## src/rtl/bitstream_window.sv

```systemverilog
// bitstream_window: 64-bit left-aligned bit buffer feeding the CAVLC decoders.
// Accepts 32-bit words MSB-first and exposes the next 16 unconsumed bits as a
// register slice. A variable shift of 0..16 bits can be applied in the same
// cycle as a word load.
module bitstream_window (
   input  logic        Clk,
   input  logic        nReset,
   input  logic        Flush,
   input  logic [31:0] InData,
   input  logic        InValid,
   output logic        InReady,
   output logic [15:0] BitstreamShifted,
   output logic        WindowValid,
   input  logic [4:0]  NumShift,
   input  logic        ShiftEn,
   output logic [6:0]  BitCount,
   output logic [31:0] BitPos,
   output logic        ShiftError
);

   // Buffer state. r_buf is left-aligned (bit 63 oldest), and bits below
   // 64-r_cnt are kept at zero so an incoming word can simply be OR-ed in.
   logic [63:0] r_buf;
   logic [6:0]  r_cnt;
   logic [31:0] r_pos;
   logic        r_err;

   logic        w_legal;
   logic        w_illegal;
   logic        w_load;
   logic [4:0]  w_s;
   logic [6:0]  w_cnt_post;
   logic [63:0] w_buf_post;
   logic [63:0] w_word_aligned;

   // Ready depends only on fill level and Flush, so producers never see a
   // combinational path from the consumer's ShiftEn.
   assign InReady = (r_cnt <= 7'd32) && !Flush;

   // Outputs are direct register taps; the window has no logic in front of it.
   assign BitstreamShifted = r_buf[63:48];
   assign WindowValid      = (r_cnt >= 7'd16);
   assign BitCount         = r_cnt;
   assign BitPos           = r_pos;
   assign ShiftError       = r_err;

   // Decode the shift request, form the post-shift buffer and align the new word.
   always_comb begin
      w_legal        = ShiftEn && (NumShift <= 5'd16) && ({2'b00, NumShift} <= r_cnt);
      w_illegal      = ShiftEn && !w_legal;
      w_s            = w_legal ? NumShift : 5'd0;
      w_cnt_post     = r_cnt - {2'b00, w_s};
      w_buf_post     = r_buf << w_s;
      // A load only happens when r_cnt <= 32, so w_cnt_post <= 32 and the
      // word always lands fully inside the 64-bit buffer.
      w_word_aligned = {InData, 32'h0000_0000} >> w_cnt_post;
      w_load         = InValid && InReady;
   end

   // State update: Flush clears everything; otherwise shift, then append the word.
   always_ff @(posedge Clk or negedge nReset) begin
      if (!nReset) begin
         r_buf <= '0;
         r_cnt <= '0;
         r_pos <= '0;
         r_err <= 1'b0;
      end else if (Flush) begin
         r_buf <= '0;
         r_cnt <= '0;
         r_pos <= '0;
         r_err <= 1'b0;
      end else begin
         r_buf <= w_load ? (w_buf_post | w_word_aligned) : w_buf_post;
         r_cnt <= w_load ? (w_cnt_post + 7'd32) : w_cnt_post;
         r_pos <= r_pos + {27'd0, w_s};
         if (w_illegal) begin
            r_err <= 1'b1;
         end
      end
   end

endmodule
```

## config.mk

```make
export PLATFORM = asap7
export DESIGN_NAME = bitstream_window
export DESIGN_NICKNAME = d
export VERILOG_FILES = /design/src/rtl/bitstream_window.sv
export SDC_FILE = /design/constraint.sdc
export NUM_CORES = 1
export LEC_CHECK = 0
export ABC_AREA = 1
export BUFFER_PORTS_ARGS = -buffer_cell BUFx2_ASAP7_75t_R
export CAP_MARGIN = 0
export CORE_MARGIN = 2
export CORE_UTILIZATION = 50
export CORNER = TC
export DETAILED_ROUTE_END_ITERATION = 6
export GPL_TIMING_DRIVEN = 0
export PLACE_DENSITY = 0.81
export SETUP_SLACK_MARGIN = 50.0
export SYNTH_ARGS = -nofsm -noshare
export SYNTH_HDL_FRONTEND = slang
export SYNTH_SLANG_ARGS = --single-unit
```

## constraint.sdc

```tcl
# times in ps, capacitances in fF
create_clock -name Clk -period 690 [get_ports Clk]
set_clock_uncertainty 15 [all_clocks]
set_input_delay 138 -clock Clk [delete_from_list [all_inputs] [get_ports Clk]]
set_output_delay 138 -clock Clk [all_outputs]
set_load 5 [all_outputs]
```

## asap7_excerpts/config.mk

```make
# Excerpt of asap7/config.mk
# A value set with ?= is a default, which the design's own settings replace.
export DONT_USE_CELLS          = *x1p*_ASAP7* *xp*_ASAP7*
export DONT_USE_CELLS          += SDF* ICG*
export IO_PLACER_H             ?= M4
export IO_PLACER_V             ?= M5
export PLACE_DENSITY ?= 0.60
export MIN_ROUTING_LAYER       ?= M2
export MIN_CLK_ROUTING_LAYER   ?= M4
export MAX_ROUTING_LAYER       ?= M7
```

## asap7_excerpts/tech.lef

```lef
# Excerpt of asap7/lef/asap7_tech_1x_201209.lef
LAYER M2
  TYPE ROUTING ;
  DIRECTION HORIZONTAL ;
  WIDTH 0.018 ;
  PITCH 0.045 0.036 ;
END M2
LAYER M3
  TYPE ROUTING ;
  DIRECTION VERTICAL ;
  PITCH 0.036 ;
  WIDTH 0.018 ;
END M3
LAYER M4
  TYPE ROUTING ;
  DIRECTION HORIZONTAL ;
  PITCH 0.048 ;
  WIDTH 0.024 ;
END M4
LAYER M5
  TYPE ROUTING ;
  DIRECTION VERTICAL ;
  PITCH 0.048 ;
  WIDTH 0.024 ;
END M5
LAYER M6
  TYPE ROUTING ;
  DIRECTION HORIZONTAL ;
  PITCH 0.064 ;
  WIDTH 0.032 ;
END M6
LAYER M7
  TYPE ROUTING ;
  DIRECTION VERTICAL ;
  PITCH 0.064 ;
  WIDTH 0.032 ;
  TYPE ROUTING ;
  DIRECTION VERTICAL ;
END M7
# Excerpt of asap7/lef/asap7sc7p5t_28_R_1x_220121a.lef
SITE asap7sc7p5t
  CLASS CORE ;
  SIZE 0.054 BY 0.270 ;
END asap7sc7p5t
```

## asap7_excerpts/setRC.tcl

```tcl
# Excerpt of asap7/setRC.tcl
# Resistance in kohm and capacitance in fF, per um of wire. Final timing uses extracted values instead.
set_layer_rc -layer M2 -resistance 4.62311E-02 -capacitance 1.84542E-01
set_layer_rc -layer M3 -resistance 3.63251E-02 -capacitance 1.53955E-01
set_layer_rc -layer M4 -resistance 2.03083E-02 -capacitance 1.89434E-01
set_layer_rc -layer M5 -resistance 1.93005E-02 -capacitance 1.71593E-01
set_layer_rc -layer M6 -resistance 1.18619E-02 -capacitance 1.76146E-01
set_layer_rc -layer M7 -resistance 1.25311E-02 -capacitance 1.47030E-01
set_wire_rc -signal -resistance 3.23151E-02 -capacitance 1.73323E-01
set_wire_rc -clock -resistance 5.13971E-02 -capacitance 1.44549E-01
```

## asap7_excerpts/cells.lib

```liberty
/* An excerpt, not the whole library; the values are those that the flow read. It holds, for a
   selection of cell families, the type with the most total area after synthesis of run 1. Some
   cells of the worst setup path after synthesis of run 1 are included. Delay tables are given for
   some arcs of that path. Units and nominal conditions, the same in each file, are given once.
   Everything else is left out. */
/* asap7/lib/NLDM/asap7sc7p5t_AO_RVT_TT_nldm_211120.lib.gz */
library (asap7sc7p5t_AO_RVT_TT_nldm_211120) {
  delay_model : table_lookup;
  capacitive_load_unit (1,ff);
  leakage_power_unit : "1pW";
  time_unit : "1ps";
  voltage_unit : "1V";
  nom_temperature : 25;
  nom_voltage : 0.7;
  operating_conditions (PVT_0P7V_25C) {
    process : 1;
    temperature : 25;
    voltage : 0.7;
  }
  cell (AOI21x1_ASAP7_75t_R) {
    area : 0.11664;
    leakage_power () {
      value : 126.959;
    }
    pin (Y) {
      direction : output;
      function : "(!A1 * !B) + (!A2 * !B)";
    }
    pin (A1) {
      direction : input;
      capacitance : 1.11252;
      rise_capacitance : 1.09883;
      fall_capacitance : 1.11252;
    }
    pin (A2) {
      direction : input;
      capacitance : 0.963289;
      rise_capacitance : 0.963289;
      fall_capacitance : 0.962465;
    }
    pin (B) {
      direction : input;
      capacitance : 1.13437;
      rise_capacitance : 1.13437;
      fall_capacitance : 1.1324;
    }
  }
}
/* asap7/lib/NLDM/asap7sc7p5t_OA_RVT_TT_nldm_211120.lib.gz */
library (asap7sc7p5t_OA_RVT_TT_nldm_211120) {
  lu_table_template (delay_template_7x7_x1) {
    variable_1 : input_net_transition;
    variable_2 : total_output_net_capacitance;
  }
  cell (OAI21x1_ASAP7_75t_R) {
    area : 0.11664;
    leakage_power () {
      value : 140.085;
    }
    pin (Y) {
      direction : output;
      function : "(!A1 * !A2) + (!B)";
      timing () {
        related_pin : "A2";
        timing_sense : negative_unate;
        timing_type : combinational;
        cell_fall (delay_template_7x7_x1) {
          index_1 ("5, 10, 20, 40, 80, 160, 320");
          index_2 ("0.72, 1.44, 2.88, 5.76, 11.52, 23.04, 46.08");
          values ( \
            "7.93771, 10.0274, 14.1564, 22.3488, 38.6922, 71.3622, 136.674", \
            "9.15038, 11.2579, 15.4091, 23.6117, 39.9646, 72.624, 137.934", \
            "11.1191, 13.4981, 17.8524, 26.0543, 42.4635, 75.1129, 140.378", \
            "14.0621, 16.9359, 21.9755, 30.9006, 47.2554, 79.7916, 145.194", \
            "17.9028, 21.7487, 28.0838, 38.6772, 56.7831, 89.4328, 155.082", \
            "22.6691, 27.8013, 36.4449, 50.1675, 72.1214, 108.749, 174.267", \
            "28.2211, 35.3071, 47.0391, 65.5644, 94.2023, 138.655, 212.516" \
          );
        }
      }
    }
    pin (A1) {
      direction : input;
      capacitance : 1.1124;
      rise_capacitance : 1.1124;
      fall_capacitance : 1.09705;
    }
    pin (A2) {
      direction : input;
      capacitance : 0.952497;
      rise_capacitance : 0.952497;
      fall_capacitance : 0.952422;
    }
    pin (B) {
      direction : input;
      capacitance : 1.25069;
      rise_capacitance : 1.24855;
      fall_capacitance : 1.25069;
    }
  }
}
/* asap7/lib/NLDM/asap7sc7p5t_SEQ_RVT_TT_nldm_220123.lib */
library (asap7sc7p5t_SEQ_RVT_TT_nldm_220123) {
  cell (DFFASRHQNx1_ASAP7_75t_R) {
    area : 0.37908;
    leakage_power () {
      value : 288.555;
    }
    pin (QN) {
      direction : output;
      function : "IQN";
    }
    pin (CLK) {
      direction : input;
      capacitance : 0.462899;
      rise_capacitance : 0.462899;
      fall_capacitance : 0.461096;
    }
    pin (D) {
      direction : input;
      capacitance : 0.561679;
      rise_capacitance : 0.561679;
      fall_capacitance : 0.558755;
    }
    pin (RESETN) {
      direction : input;
      capacitance : 0.73979;
      rise_capacitance : 0.73979;
      fall_capacitance : 0.737324;
    }
    pin (SETN) {
      direction : input;
      capacitance : 1.07945;
      rise_capacitance : 1.07724;
      fall_capacitance : 1.07945;
    }
    ff (IQN,IQNN) {
      clear : "!SETN";
      clocked_on : "CLK";
      next_state : "!D";
      preset : "!RESETN";
    }
  }
}
/* asap7/lib/NLDM/asap7sc7p5t_SIMPLE_RVT_TT_nldm_211120.lib.gz */
library (asap7sc7p5t_SIMPLE_RVT_TT_nldm_211120) {
  lu_table_template (delay_template_7x7_x1) {
    variable_1 : input_net_transition;
    variable_2 : total_output_net_capacitance;
  }
  cell (NAND2x1_ASAP7_75t_R) {
    area : 0.08748;
    leakage_power () {
      value : 91.2355;
    }
    pin (Y) {
      direction : output;
      function : "(!A) + (!B)";
      timing () {
        related_pin : "A";
        timing_sense : negative_unate;
        timing_type : combinational;
        cell_fall (delay_template_7x7_x1) {
          index_1 ("5, 10, 20, 40, 80, 160, 320");
          index_2 ("0.72, 1.44, 2.88, 5.76, 11.52, 23.04, 46.08");
          values ( \
            "7.47976, 9.5856, 13.7298, 21.9732, 38.4309, 71.3278, 137.124", \
            "8.81233, 10.9406, 15.108, 23.3538, 39.8414, 72.7334, 138.525", \
            "10.6367, 13.1409, 17.5877, 25.8649, 42.3261, 75.2554, 141.041", \
            "13.2224, 16.3091, 21.5071, 30.6774, 47.2905, 80.2345, 145.816", \
            "16.2852, 20.5129, 27.1652, 38.1793, 56.6533, 89.7456, 155.222", \
            "19.0939, 25.0875, 34.4201, 48.9438, 71.4605, 108.493, 174.931", \
            "19.7212, 28.5903, 42.0332, 62.3251, 92.2146, 137.981, 212.166" \
          );
        }
      }
    }
    pin (A) {
      direction : input;
      capacitance : 0.990183;
      rise_capacitance : 0.990183;
      fall_capacitance : 0.953971;
    }
    pin (B) {
      direction : input;
      capacitance : 0.990331;
      rise_capacitance : 0.988843;
      fall_capacitance : 0.990331;
    }
  }
  cell (NOR2x1_ASAP7_75t_R) {
    area : 0.08748;
    leakage_power () {
      value : 82.0628;
    }
    pin (Y) {
      direction : output;
      function : "(!A * !B)";
    }
    pin (A) {
      direction : input;
      capacitance : 1.00136;
      rise_capacitance : 0.963743;
      fall_capacitance : 1.00136;
    }
    pin (B) {
      direction : input;
      capacitance : 1.01718;
      rise_capacitance : 1.01718;
      fall_capacitance : 1.01471;
    }
  }
}
```

Word-level counts from Yosys, hierarchy flattened
Cells that the tools add are included.
{"block": "totals", "ff_bits": 104, "elab_cells": 30}
{"block": "op_classes", "add_sub_neg": 3, "magnitude_cmp": 4, "shifts": 2, "n_mux": 8, "bitwise": 1, "n_reduce_logical": 8}
{"op": "64-bit 2-to-1 mux", "count": 2}
{"op": "64-bit OR", "count": 1}
{"op": "64-bit by 5-bit left shift with 64-bit output", "count": 1}
{"op": "64-bit by 7-bit right shift with 64-bit output", "count": 1}
{"op": "32-bit by 5-bit adder with 32-bit output", "count": 1}
{"op": "32-bit 2-to-1 mux", "count": 1}
{"op": "7-bit 2-to-1 mux", "count": 2}
{"op": "7-bit by 6-bit adder with 7-bit output (second input constant)", "count": 1}
{"op": "7-bit by 5-bit greater-or-equal comparator with 1-bit output (second input constant)", "count": 1}
{"op": "5-bit by 7-bit less-or-equal comparator with 1-bit output", "count": 1}
{"op": "7-bit by 6-bit less-or-equal comparator with 1-bit output (second input constant)", "count": 1}
{"op": "7-bit by 5-bit subtractor with 7-bit output", "count": 1}
{"op": "5-bit less-or-equal comparator (second input constant)", "count": 1}
{"op": "1-bit logical AND", "count": 5}
{"op": "5-bit 2-to-1 mux", "count": 1}
{"op": "1-bit logical NOT", "count": 2}
{"op": "1-bit 2-to-1 mux", "count": 2}
{"op": "2-bit nonzero test", "count": 1}

Depth between registers and ports, before layout
Gate-level depths: netlist of run 1.
{"block": "depth", "depth_word": 9, "depth_mapped": 19}

Worst setup path after synthesis of run 1
OpenSTA, ideal clock, no wires.
{"block": "synth_path", "kind": "input port to flip-flop", "start": "in NumShift[3]", "end": "reg r_buf[7]", "arrival_ps": 694.5, "required_ps": 646.5, "setup_slack_ps": -48.0, "stages": 19, "path_buffers": 6, "path_cell_list": "BUFx3 NAND2x1 NAND2x1 NOR2x1 NOR2x1 NOR2x2 NAND2x2 BUFx2 BUFx2 FAx1 BUFx2 BUFx2 BUFx2 OAI21x1 AOI21x1 OAI21x1 AOI21x1 OAI21x1 AOI21x1"}
{"block": "synth_via", "elab_chain_cells": 9, "word_cells_on_any_way": 11, "classes_between": "add/sub (1); order compare (2); shift (2); mux (3); bitwise (1); reduce/logical (2)"}
{"element": "start, declared", "line_no": "14", "text": "input logic [4:0] NumShift,"}
{"element": "5-bit less-or-equal comparator", "line_no": "49", "text": "w_legal = ShiftEn && (NumShift <= 5'd16) && ({2'b00, NumShift} <= r_cnt);"}
{"element": "1-bit logical AND (2 in a row)", "line_no": "49"}
{"element": "5-bit 2-to-1 mux *", "line_no": "51", "text": "w_s = w_legal ? NumShift : 5'd0;"}
{"element": "7-bit by 5-bit subtractor with 7-bit output", "line_no": "52", "text": "w_cnt_post = r_cnt - {2'b00, w_s};"}
{"element": "64-bit by 7-bit right shift with 64-bit output", "line_no": "56", "text": "w_word_aligned = {InData, 32'h0000_0000} >> w_cnt_post;"}
{"element": "64-bit OR", "line_no": "73", "text": "r_buf <= w_load ? (w_buf_post | w_word_aligned) : w_buf_post;"}
{"element": "64-bit 2-to-1 mux *", "line_no": "73"}
{"element": "64-bit 2-to-1 mux *", "line_no": "67", "text": "end else if (Flush) begin"}
{"element": "end signal, assigned", "line_no": "73"}
{"element": "end, declared", "line_no": "23", "text": "logic [63:0] r_buf;"}
Mark *: on every way between the ends. The rest lies on a longest branch, timed or not.
A chain may end at the register's enable or synchronous reset.

Worst setup path in the final report of run 1
{"block": "layout_path", "start": "in NumShift[1]", "end": "reg r_buf[40]"}
Same word-level chain as after synthesis.

Use of the excerpt's cells after synthesis of run 1
{"cell_type": "AOI21x1", "count": 477, "total_area_um2": 55.637}
{"cell_type": "OAI21x1", "count": 362, "total_area_um2": 42.224}
{"cell_type": "DFFASRHQNx1", "count": 104, "total_area_um2": 39.424}
{"cell_type": "NAND2x1", "count": 217, "total_area_um2": 18.983}
{"cell_type": "NOR2x1", "count": 159, "total_area_um2": 13.909}
{"cell_type": "types not in the excerpt (29)", "count": 579, "total_area_um2": 48.099}
{"cell_type": "all cells", "count": 1898, "total_area_um2": 218.277}

Cell delays on the worst setup path before layout of run 1
OpenSTA, ideal clock, no wires.
{"block": "synth_launch", "kind": "input port to flip-flop", "port_arrival_ps": 138.0}
{"cell_type": "BUFx3", "pins": "A -> Y", "edge_in_out": "rise -> rise", "in_slew_ps": 0.0, "fanout": 4, "load_cap_fF": 4.84, "arc_delay_ps": 18.9, "t_out_ps": 156.9}
{"cell_type": "NAND2x1", "pins": "A -> Y", "edge_in_out": "rise -> fall", "in_slew_ps": 18.4, "fanout": 3, "load_cap_fF": 2.46, "arc_delay_ps": 15.9, "t_out_ps": 172.8}
{"cell_type": "NAND2x1", "pins": "A -> Y", "edge_in_out": "fall -> rise", "in_slew_ps": 24.8, "fanout": 1, "load_cap_fF": 0.96, "arc_delay_ps": 18.2, "t_out_ps": 190.9}
{"cell_type": "NOR2x1", "pins": "A -> Y", "edge_in_out": "rise -> fall", "in_slew_ps": 18.9, "fanout": 2, "load_cap_fF": 2.10, "arc_delay_ps": 18.3, "t_out_ps": 209.2}
{"cell_type": "NOR2x1", "pins": "A -> Y", "edge_in_out": "fall -> rise", "in_slew_ps": 21.1, "fanout": 2, "load_cap_fF": 2.64, "arc_delay_ps": 21.7, "t_out_ps": 230.9}
{"cell_type": "NOR2x2", "pins": "B -> Y", "edge_in_out": "rise -> fall", "in_slew_ps": 28.6, "fanout": 9, "load_cap_fF": 11.89, "arc_delay_ps": 33.1, "t_out_ps": 264.1}
{"cell_type": "NAND2x2", "pins": "B -> Y", "edge_in_out": "fall -> rise", "in_slew_ps": 47.5, "fanout": 9, "load_cap_fF": 5.65, "arc_delay_ps": 31.8, "t_out_ps": 295.9}
{"cell_type": "BUFx2", "pins": "A -> Y", "edge_in_out": "rise -> rise", "in_slew_ps": 36.8, "fanout": 10, "load_cap_fF": 10.57, "arc_delay_ps": 45.9, "t_out_ps": 341.8}
{"cell_type": "BUFx2", "pins": "A -> Y", "edge_in_out": "rise -> rise", "in_slew_ps": 49.9, "fanout": 11, "load_cap_fF": 13.02, "arc_delay_ps": 53.5, "t_out_ps": 395.3}
{"cell_type": "FAx1", "pins": "B -> CON", "edge_in_out": "rise -> fall", "in_slew_ps": 60.7, "fanout": 3, "load_cap_fF": 3.03, "arc_delay_ps": 46.8, "t_out_ps": 442.1}
{"cell_type": "FAx1", "pins": "CON -> SN", "edge_in_out": "fall -> rise", "in_slew_ps": 58.6, "fanout": 1, "load_cap_fF": 0.53, "arc_delay_ps": 23.2, "t_out_ps": 465.3}
{"cell_type": "BUFx2", "pins": "A -> Y", "edge_in_out": "rise -> rise", "in_slew_ps": 39.8, "fanout": 3, "load_cap_fF": 1.78, "arc_delay_ps": 28.4, "t_out_ps": 493.7}
{"cell_type": "BUFx2", "pins": "A -> Y", "edge_in_out": "rise -> rise", "in_slew_ps": 13.1, "fanout": 10, "load_cap_fF": 10.01, "arc_delay_ps": 37.9, "t_out_ps": 531.6}
{"cell_type": "BUFx2", "pins": "A -> Y", "edge_in_out": "rise -> rise", "in_slew_ps": 47.3, "fanout": 10, "load_cap_fF": 12.49, "arc_delay_ps": 52.0, "t_out_ps": 583.6}
{"cell_type": "OAI21x1", "pins": "B -> Y", "edge_in_out": "rise -> fall", "in_slew_ps": 58.3, "fanout": 2, "load_cap_fF": 2.23, "arc_delay_ps": 25.7, "t_out_ps": 609.3}
{"cell_type": "AOI21x1", "pins": "A1 -> Y", "edge_in_out": "fall -> rise", "in_slew_ps": 29.6, "fanout": 2, "load_cap_fF": 2.22, "arc_delay_ps": 21.7, "t_out_ps": 631.0}
{"cell_type": "OAI21x1", "pins": "A1 -> Y", "edge_in_out": "rise -> fall", "in_slew_ps": 30.2, "fanout": 2, "load_cap_fF": 1.92, "arc_delay_ps": 16.2, "t_out_ps": 647.2}
{"cell_type": "AOI21x1", "pins": "A2 -> Y", "edge_in_out": "fall -> rise", "in_slew_ps": 27.7, "fanout": 2, "load_cap_fF": 1.90, "arc_delay_ps": 20.7, "t_out_ps": 667.9}
{"cell_type": "OAI21x1", "pins": "A2 -> Y", "edge_in_out": "rise -> fall", "in_slew_ps": 30.8, "fanout": 1, "load_cap_fF": 0.96, "arc_delay_ps": 13.6, "t_out_ps": 681.5}
{"cell_type": "AOI21x1", "pins": "A2 -> Y", "edge_in_out": "fall -> rise", "in_slew_ps": 18.5, "fanout": 1, "load_cap_fF": 0.56, "arc_delay_ps": 13.0, "t_out_ps": 694.5}
{"block": "synth_capture", "arrival_ps": 694.5, "required_ps": 646.5, "setup_slack_ps": -48.0}

==> metrics.cfg, run 1 <==
[status]
outcome=finished, final reports clean

[clock_tree]
clock_path_buffers=2
root_buffer=BUFx4
cts_tree=built
htreeDepth=3
cts.sink_count=104
clk_latency_ps=73
clk_pin_slew_ps=33
cts_buffers=9

[placement]
place_congestion=0.706
port_buffers=95
dp.cells=2250
dp_hpwl_mm=5.33

[sta]
hold_slack_ps=52.2
setup_viol_count_final=0
fmax_mhz=1610
report.final.slew_viol_count=0
period_needed_ps=619
worstMarginPinSlew_ps=90.7
finalHoldViolations=0
fin_crit_sh=0.898
rsz0062_at_grt=no
max_slew_margin=0.716

[detailed_routing]
route.vias.total=18700
wire_per_inst_microns=2.74
drt-total-wl_mm=6.23
viasPerCell=8.23
drt-initial-drc-count=348
firstDrtPassIters=4
antenna_left=0
drc=0

[worst_setup_path]
critPathKind=in2reg
cpMaxStageDelayCell=FAx1
crit_buf_inv=6
worst_ep_arrival_time_ps=654
reg2reg_slack_ps=73
start_kind=input pin
cp_common_cell=AOI21x1
crit_path_cell_trace=BUFx3 -> NOR2x1 -> AOI21x1 -> NOR2x1 -> NOR2x1 -> NOR2x2 -> NAND2x2 -> BUFx6f -> BUFx12f -> FAx1 -> BUFx3 -> BUFx6f -> BUFx6f -> OAI21x1 -> AOI21x1 -> OAI21x1 -> AOI21x1 -> OAI21x1 -> AOI21x1
critPathCaptureType=flop
cp.required_ps=724
cp_top_family=buffers and inverters
cp_max_fo=11
cpPeakStageDelay_ps=62

[power]
leakagePower_nw=204
power_density_nw_per_um2=8220
vdd_drop_max_mv=4.15

[layout]
layoutNonFillerInstCount=2270
layout-drive-gt1-share=0.175
fin_nets=2159
final_common_cell=AOI21x1
diodes=0
area_delta_synth_final_pct=9.06
fin_util=0.558
mostFrequentLayoutCells=AOI21x1, OAI21x1, NAND2x1, BUFx2, INVx1

[die]
die_y_microns=24.9
die-width_microns=24.9
io_pins=100
core_sq_um=427
design.die.area_sq_um=620
start_util=0.512
rows=76

[synthesis]
async_flop_share=1.00
ys_types=34
syn_inst=1898
yosysWarnings=1
ys_seq_area_frac=0.181
synth-seq-cells=104
syn_area_per_cell_sq_um=0.115
ys.flop_type=DFFASRHQNx1
syn_area_sq_um=218

[global_route]
grtUsageTotal=0.120
grt_pass1_vias=16400
grt_max_degree=43
globalRoute.totalOverflow=0
grt_pass1_wl_mm=9.34

[run]
drv_cap=0

[min_path]
hp-class=in2async

[synth_stat cells, types with 2 or more instances]
cell type / instances / area, sq um
AOI21x1: 477 / 55.6
OAI21x1: 362 / 42.2
NAND2x1: 217 / 19.0
INVx1: 164 / 7.17
NOR2x1: 159 / 13.9
BUFx2: 110 / 8.02
DFFASRHQNx1: 104 / 39.4
AND3x1: 51 / 4.46
AO21x1: 41 / 3.59
OA21x2: 32 / 3.27
AND2x2: 31 / 2.71
OR3x1: 24 / 2.10
BUFx3: 23 / 2.01
NAND3x1: 22 / 3.53
XOR2x2: 12 / 1.92
BUFx4: 8 / 0.816
AND4x1: 7 / 0.714
BUFx5: 6 / 0.700
NOR3x1: 6 / 0.962
AO31x2: 5 / 1.17
NAND2x2: 5 / 0.729
BUFx4f: 4 / 0.467
BUFx6f: 4 / 0.583
OR4x1: 4 / 0.408
AND5x1: 3 / 0.350
FAx1: 3 / 0.612
NOR2x2: 3 / 0.437
XNOR2x2: 3 / 0.481
AOI211x1: 2 / 0.350
INVx2: 2 / 0.117
[path summary, 6_finish.rpt]
check | from | end | cells after the start
max | NumShift[1] | r_buf[40] | 19
min | nReset | BitPos[14] | 1
max reg2reg | BitCount[6] | r_buf[40] | 18
min reg2reg | BitPos[28] | BitPos[28] | 1
max in group asynchronous | nReset | r_buf[42] | 3
min in group Clk | BitPos[28] | BitPos[28] | 1
[sequential cells by signal (all words and copies together), names as in the netlist]
register,count
r_buf,64
BitCount,7
ShiftError,1
BitPos,32
[stage by stage]
step / power [W] / TNS (ps) / area [sq um] / setup WS (ps)
5_1_grt: 0.00202 / 0 / 238 / 51.9
6_report: 0.00196 / 0 / 238 / 70.7
3_5_place_dp: 0.00184 / -1659 / 236 / -32.8
2_1_floorplan: 0.00160 / 0 / 224 / 50.4
3_3_place_gp: 0.00182 / -1237 / 235 / -27.0
4_1_cts: 0.00193 / 0 / 238 / 72.0
[what timing repair did]
| item | in CTS | in global routing |
|---|---|---|
| pin swaps | 1 | 1 |
| setup buffers | 2 | 3 |
| hold buffers | 0 | 0 |
| gates resized for setup | 0 | 1 |
| setup endpoints to repair | 21 | 3 |
[cell families after synthesis]
group | synth area share
AOI/OAI and AO/OA | 0.488
and+or+nand+nor | 0.226
buffers and inverters | 0.0911
DFF | 0.181
xor gates and xnor gates | 0.0110
adders and majority gates | 0.00281
other | 0.000200
[report_power, final]
part           internal, W  switching [W]
sequential        0.000189      0.0000250
clock            0.0000341      0.0000636
combinational     0.000493        0.00115
[layer usage]
layer | vias up | track usage | wire (microns)
M7 | - | 0 | 0
M4 | 170 | 0.0430 | 981
M2 | 10200 | 0.262 | 1910
M6 | 0 | 0 | 10
M5 | 10 | 0.0251 | 187
M3 | 1579 | 0.251 | 3140
M1 | 6763 | - | -
[worst reg2reg max path, stage by stage (launching register included)]
cell and delay [ps]:
DFFASRHQNx1 78, NAND2x1 30, NOR2x1 20, NAND3x1 21
NOR2x1 26, NOR2x2 26, NAND2x2 27, BUFx6f 36
BUFx12f 28, FAx1 71, BUFx3 28, INVx2 22
BUFx6f 33, OAI21x1 24, AOI21x1 22, OAI21x1 18
AOI21x1 28, OAI21x1 22, AOI21x1 21
[layout make-up]
class,count,area (sq um)
multi-input combinational,1472,159
fill,2282,189
sequential,104,39.4
buffer,155,13.4
timing repair buffer,102,8.25
tie,104,4.55
clock inverter,4,0.350
tap,152,4.43
clock buffer,11,1.20
inverter,166,7.32
No activity file was read; power rests on OpenSTA's default activity.
==> run 2: changes to the inputs <==
--- a/config.mk
+++ b/config.mk
@@ -6,11 +6,14 @@
 export NUM_CORES = 1
 export LEC_CHECK = 0
 export ABC_AREA = 1
+export ABC_CLOCK_PERIOD_IN_PS = 690
 export BUFFER_PORTS_ARGS = -buffer_cell BUFx2_ASAP7_75t_R
 export CAP_MARGIN = 0
+export CORE_ASPECT_RATIO = 1.1
 export CORE_MARGIN = 2
 export CORE_UTILIZATION = 50
 export CORNER = TC
+export CTS_CLUSTER_SIZE = 40
 export DETAILED_ROUTE_END_ITERATION = 6
 export GPL_TIMING_DRIVEN = 0
 export PLACE_DENSITY = 0.81
==> run 2 against run 1 <==
Die area hardly changed. Non-clock buffer count increased by 3. Register-to-register slack got worse by 2 ps. Hold slack improved by 4.3 ps. Global-route usage about the same. Sequential cell count is the same. Fmax decreased by 1.4%. Core utilization up 0.15 points. Wire length grew 0.64%. Clock power up 32%. Worst setup slack got worse by 8.8 ps.
==> metrics.cfg, run 2 (synthesized netlist as in run 1, its figures left out) <==
[worst_setup_path]
ff2ff_path_depth=18  ; unchanged
critPathKind=in2reg
reg2reg_slack_ps=72  ; -2 ps
cpPeakStageDelay_ps=69  ; +7 ps
critPathCaptureType=flop
critical_path_depth=19  ; unchanged
start_kind=input pin
cp_top_family=buffers and inverters
worst_ep_arrival_time_ps=649  ; -5 ps
r2r_start=BitCount[5]
cpMaxStageDelayCell=FAx1
crit_path_cell_trace=BUFx2 -> INVx2 -> NAND2x1 -> NAND3x1 -> NOR2x1 -> NOR2x2 -> NAND2x2 -> BUFx6f -> BUFx12f -> FAx1 -> BUFx3 -> INVx2 -> BUFx6f -> OAI21x1 -> AOI21x1 -> OAI21x1 -> AOI21x1 -> OAI21x1 -> AOI21x1
r2r_end=r_buf[45]
cp_max_fo=11  ; unchanged
crit_buf_inv=7  ; +1
cp.required_ps=711  ; -14 ps

[global_route]
grt_pass1_vias=16600  ; +1.3%
grt_max_degree=46  ; +7.0%
grt_pass1_wl_mm=9.33  ; -0.12%
grtUsageTotal=0.120  ; about the same
globalRoute.totalOverflow=0  ; unchanged

[min_path]
hp-class=reg2reg
hold_start=BitPos[28]
hold_depth=1
hold_path_end=BitPos[28]

[detailed_routing]
highest_layer=M7
viasPerCell=8.21  ; -0.27%
drc=0  ; unchanged
wire_per_inst_microns=2.75  ; +0.11%
antenna_left=0  ; unchanged
wl_m2_mm=1.88  ; -1.4%
drt-initial-drc-count=326  ; -6.3%
route.m3.wl_mm=3.27  ; +4.0%
drt-total-wl_mm=6.27  ; +0.64%
firstDrtPassIters=4  ; unchanged
dr_wl_m4_microns=857  ; -13%
route.vias.total=18700  ; +0.26%

[sta]
fmax_mhz=1590  ; -1.4%
fin_crit_sh=0.910  ; +0.0128
period_needed_ps=628  ; +8.84 ps
tns_ps=0  ; unchanged
report.final.slew_viol_count=0  ; unchanged
max_slew_margin=0.688  ; -0.0279
hold_slack_ps=56.5  ; +4.34 ps
setup_viol_count_final=0  ; unchanged
finalHoldViolations=0  ; unchanged
rsz0062_at_grt=no
worstMarginPinSlew_ps=99.7  ; +8.94 ps
setup_ws_ps=61.9  ; -8.84 ps

[clock_tree]
cts_tree=built
root_buffer=BUFx8
htreeDepth=3  ; unchanged
cts.sink_count=104  ; unchanged
clock_path_buffers=2  ; unchanged
cts_hold_buf=0  ; unchanged
clk_pin_slew_ps=21  ; -12 ps
cts_buffers=9  ; unchanged
clk_latency_ps=61  ; -12 ps

[run]
drv_cap=0  ; unchanged

[layout]
diodes=0  ; unchanged
layout-drive-gt1-share=0.177  ; +0.00155
final_common_cell=AOI21x1
ff_latch_area_sq_um=39.4  ; unchanged
mostFrequentLayoutCells=AOI21x1, OAI21x1, NAND2x1, BUFx2, INVx1
fin_util=0.560  ; +0.00154
largest_reg_flops=64  ; unchanged
final_area_sq_um=240  ; +0.62%
area_delta_synth_final_pct=9.73
multi_input_area_sq_um=159  ; unchanged
num-fill-cells=2332  ; +2.2%
fin_nets=2162  ; +0.14%
regMostFlops=r_buf

[power]
power_density_nw_per_um2=8330  ; +1.4%
switching_share=0.629  ; -0.00451
clkPwrFrac=0.064  ; +0.014
pwr-share-comb=0.828  ; -0.013
leakagePower_nw=206  ; +0.92%
p_int_w=0.000740  ; +3.3%
vdd_drop_max_mv=3.78  ; -8.9%
seqPwrFrac=0.107  ; -0.002
p_sw_w=0.00126  ; +1.3%

[placement]
pre_cts_slack_ps=-35.0  ; -2.18 ps
dp_hpwl_mm=5.40  ; +1.3%
port_buffers=95  ; unchanged
dpl-instance-area_sq_um=236  ; about the same
place_congestion=0.735  ; +4.1%

[die]
rows=80  ; +5.3%
die_y_microns=25.9  ; +4.1%
start_util=0.510  ; -0.00174
design.die.area_sq_um=620  ; about the same
io_pins=100  ; unchanged
die-width_microns=23.9  ; -3.9%
core_sq_um=428  ; +0.34%

[status]
outcome=finished, final reports clean

## run 2: changes by cell type in the layout (fill, tap and decap cells not counted), moves of 2 or more
| cell | change |
|---|---|
| BUFx8 | +10 |
| BUFx4 | -9 |
| BUFx3 | +3 |
| INVx3 | -2 |
## run 2: final cells by class
class                      count  share of cell area
tap                          160              0.0195
clock inverter                 6             0.00371
timing repair buffer         105              0.0351
buffer                       155              0.0561
sequential                   104               0.165
multi-input combinational   1472               0.664
inverter                     166              0.0306
tie                          104              0.0190
clock buffer                  10             0.00730
## run 2: worst max-delay path by stage
| stage | from | to | slack [ps] |
|---|---|---|---|
| CTS | NumShift[4] | r_buf[45] | 55 |
| finish | NumShift[4] | r_buf[45] | 62 |
| floorplan | NumShift[3] | r_buf[1] | 50 |
| global placement | NumShift[4] | r_buf[43] | -28 |
| detailed placement | NumShift[4] | r_buf[45] | -35 |
| global route | NumShift[4] | r_buf[41] | 51 |
## run 2: repair_timing
action | CTS | global route
cloned | 0 | 0
gates resized for setup | 0 | 1
setup endpoints to repair | 62 | 51
pin swaps | 1 | 1
setup buffers | 2 | 6
## run 2: per-layer routing
metal  vias to the layer above  global-route usage
M7                           -             0.00207
M6                           6            0.000198
M5                          14              0.0338
M4                         203              0.0359
M3                        1498               0.259
M2                       10200               0.249
M1                        6770                   -
## run 2: power by group through the flow
| stage | logic [W] | clock network [W] | registers (W) |
|---|---|---|---|
| after floorplan | 0.00139 | 0 | 0.000215 |
| after global placement | 0.00161 | 0 | 0.000218 |
| after detailed placement | 0.00162 | 0 | 0.000218 |
| after CTS | 0.00163 | 0.000129 | 0.000214 |
| after global routing | 0.00170 | 0.000135 | 0.000217 |
| final | 0.00165 | 0.000129 | 0.000214 |
## run 2: stage by stage
stage          power, W  std cells
5_1_grt         0.00205       2282
6_report        0.00199       2282
3_3_place_gp    0.00182       2256
2_1_floorplan   0.00160       2001
3_5_place_dp    0.00184       2258
4_1_cts         0.00197       2276
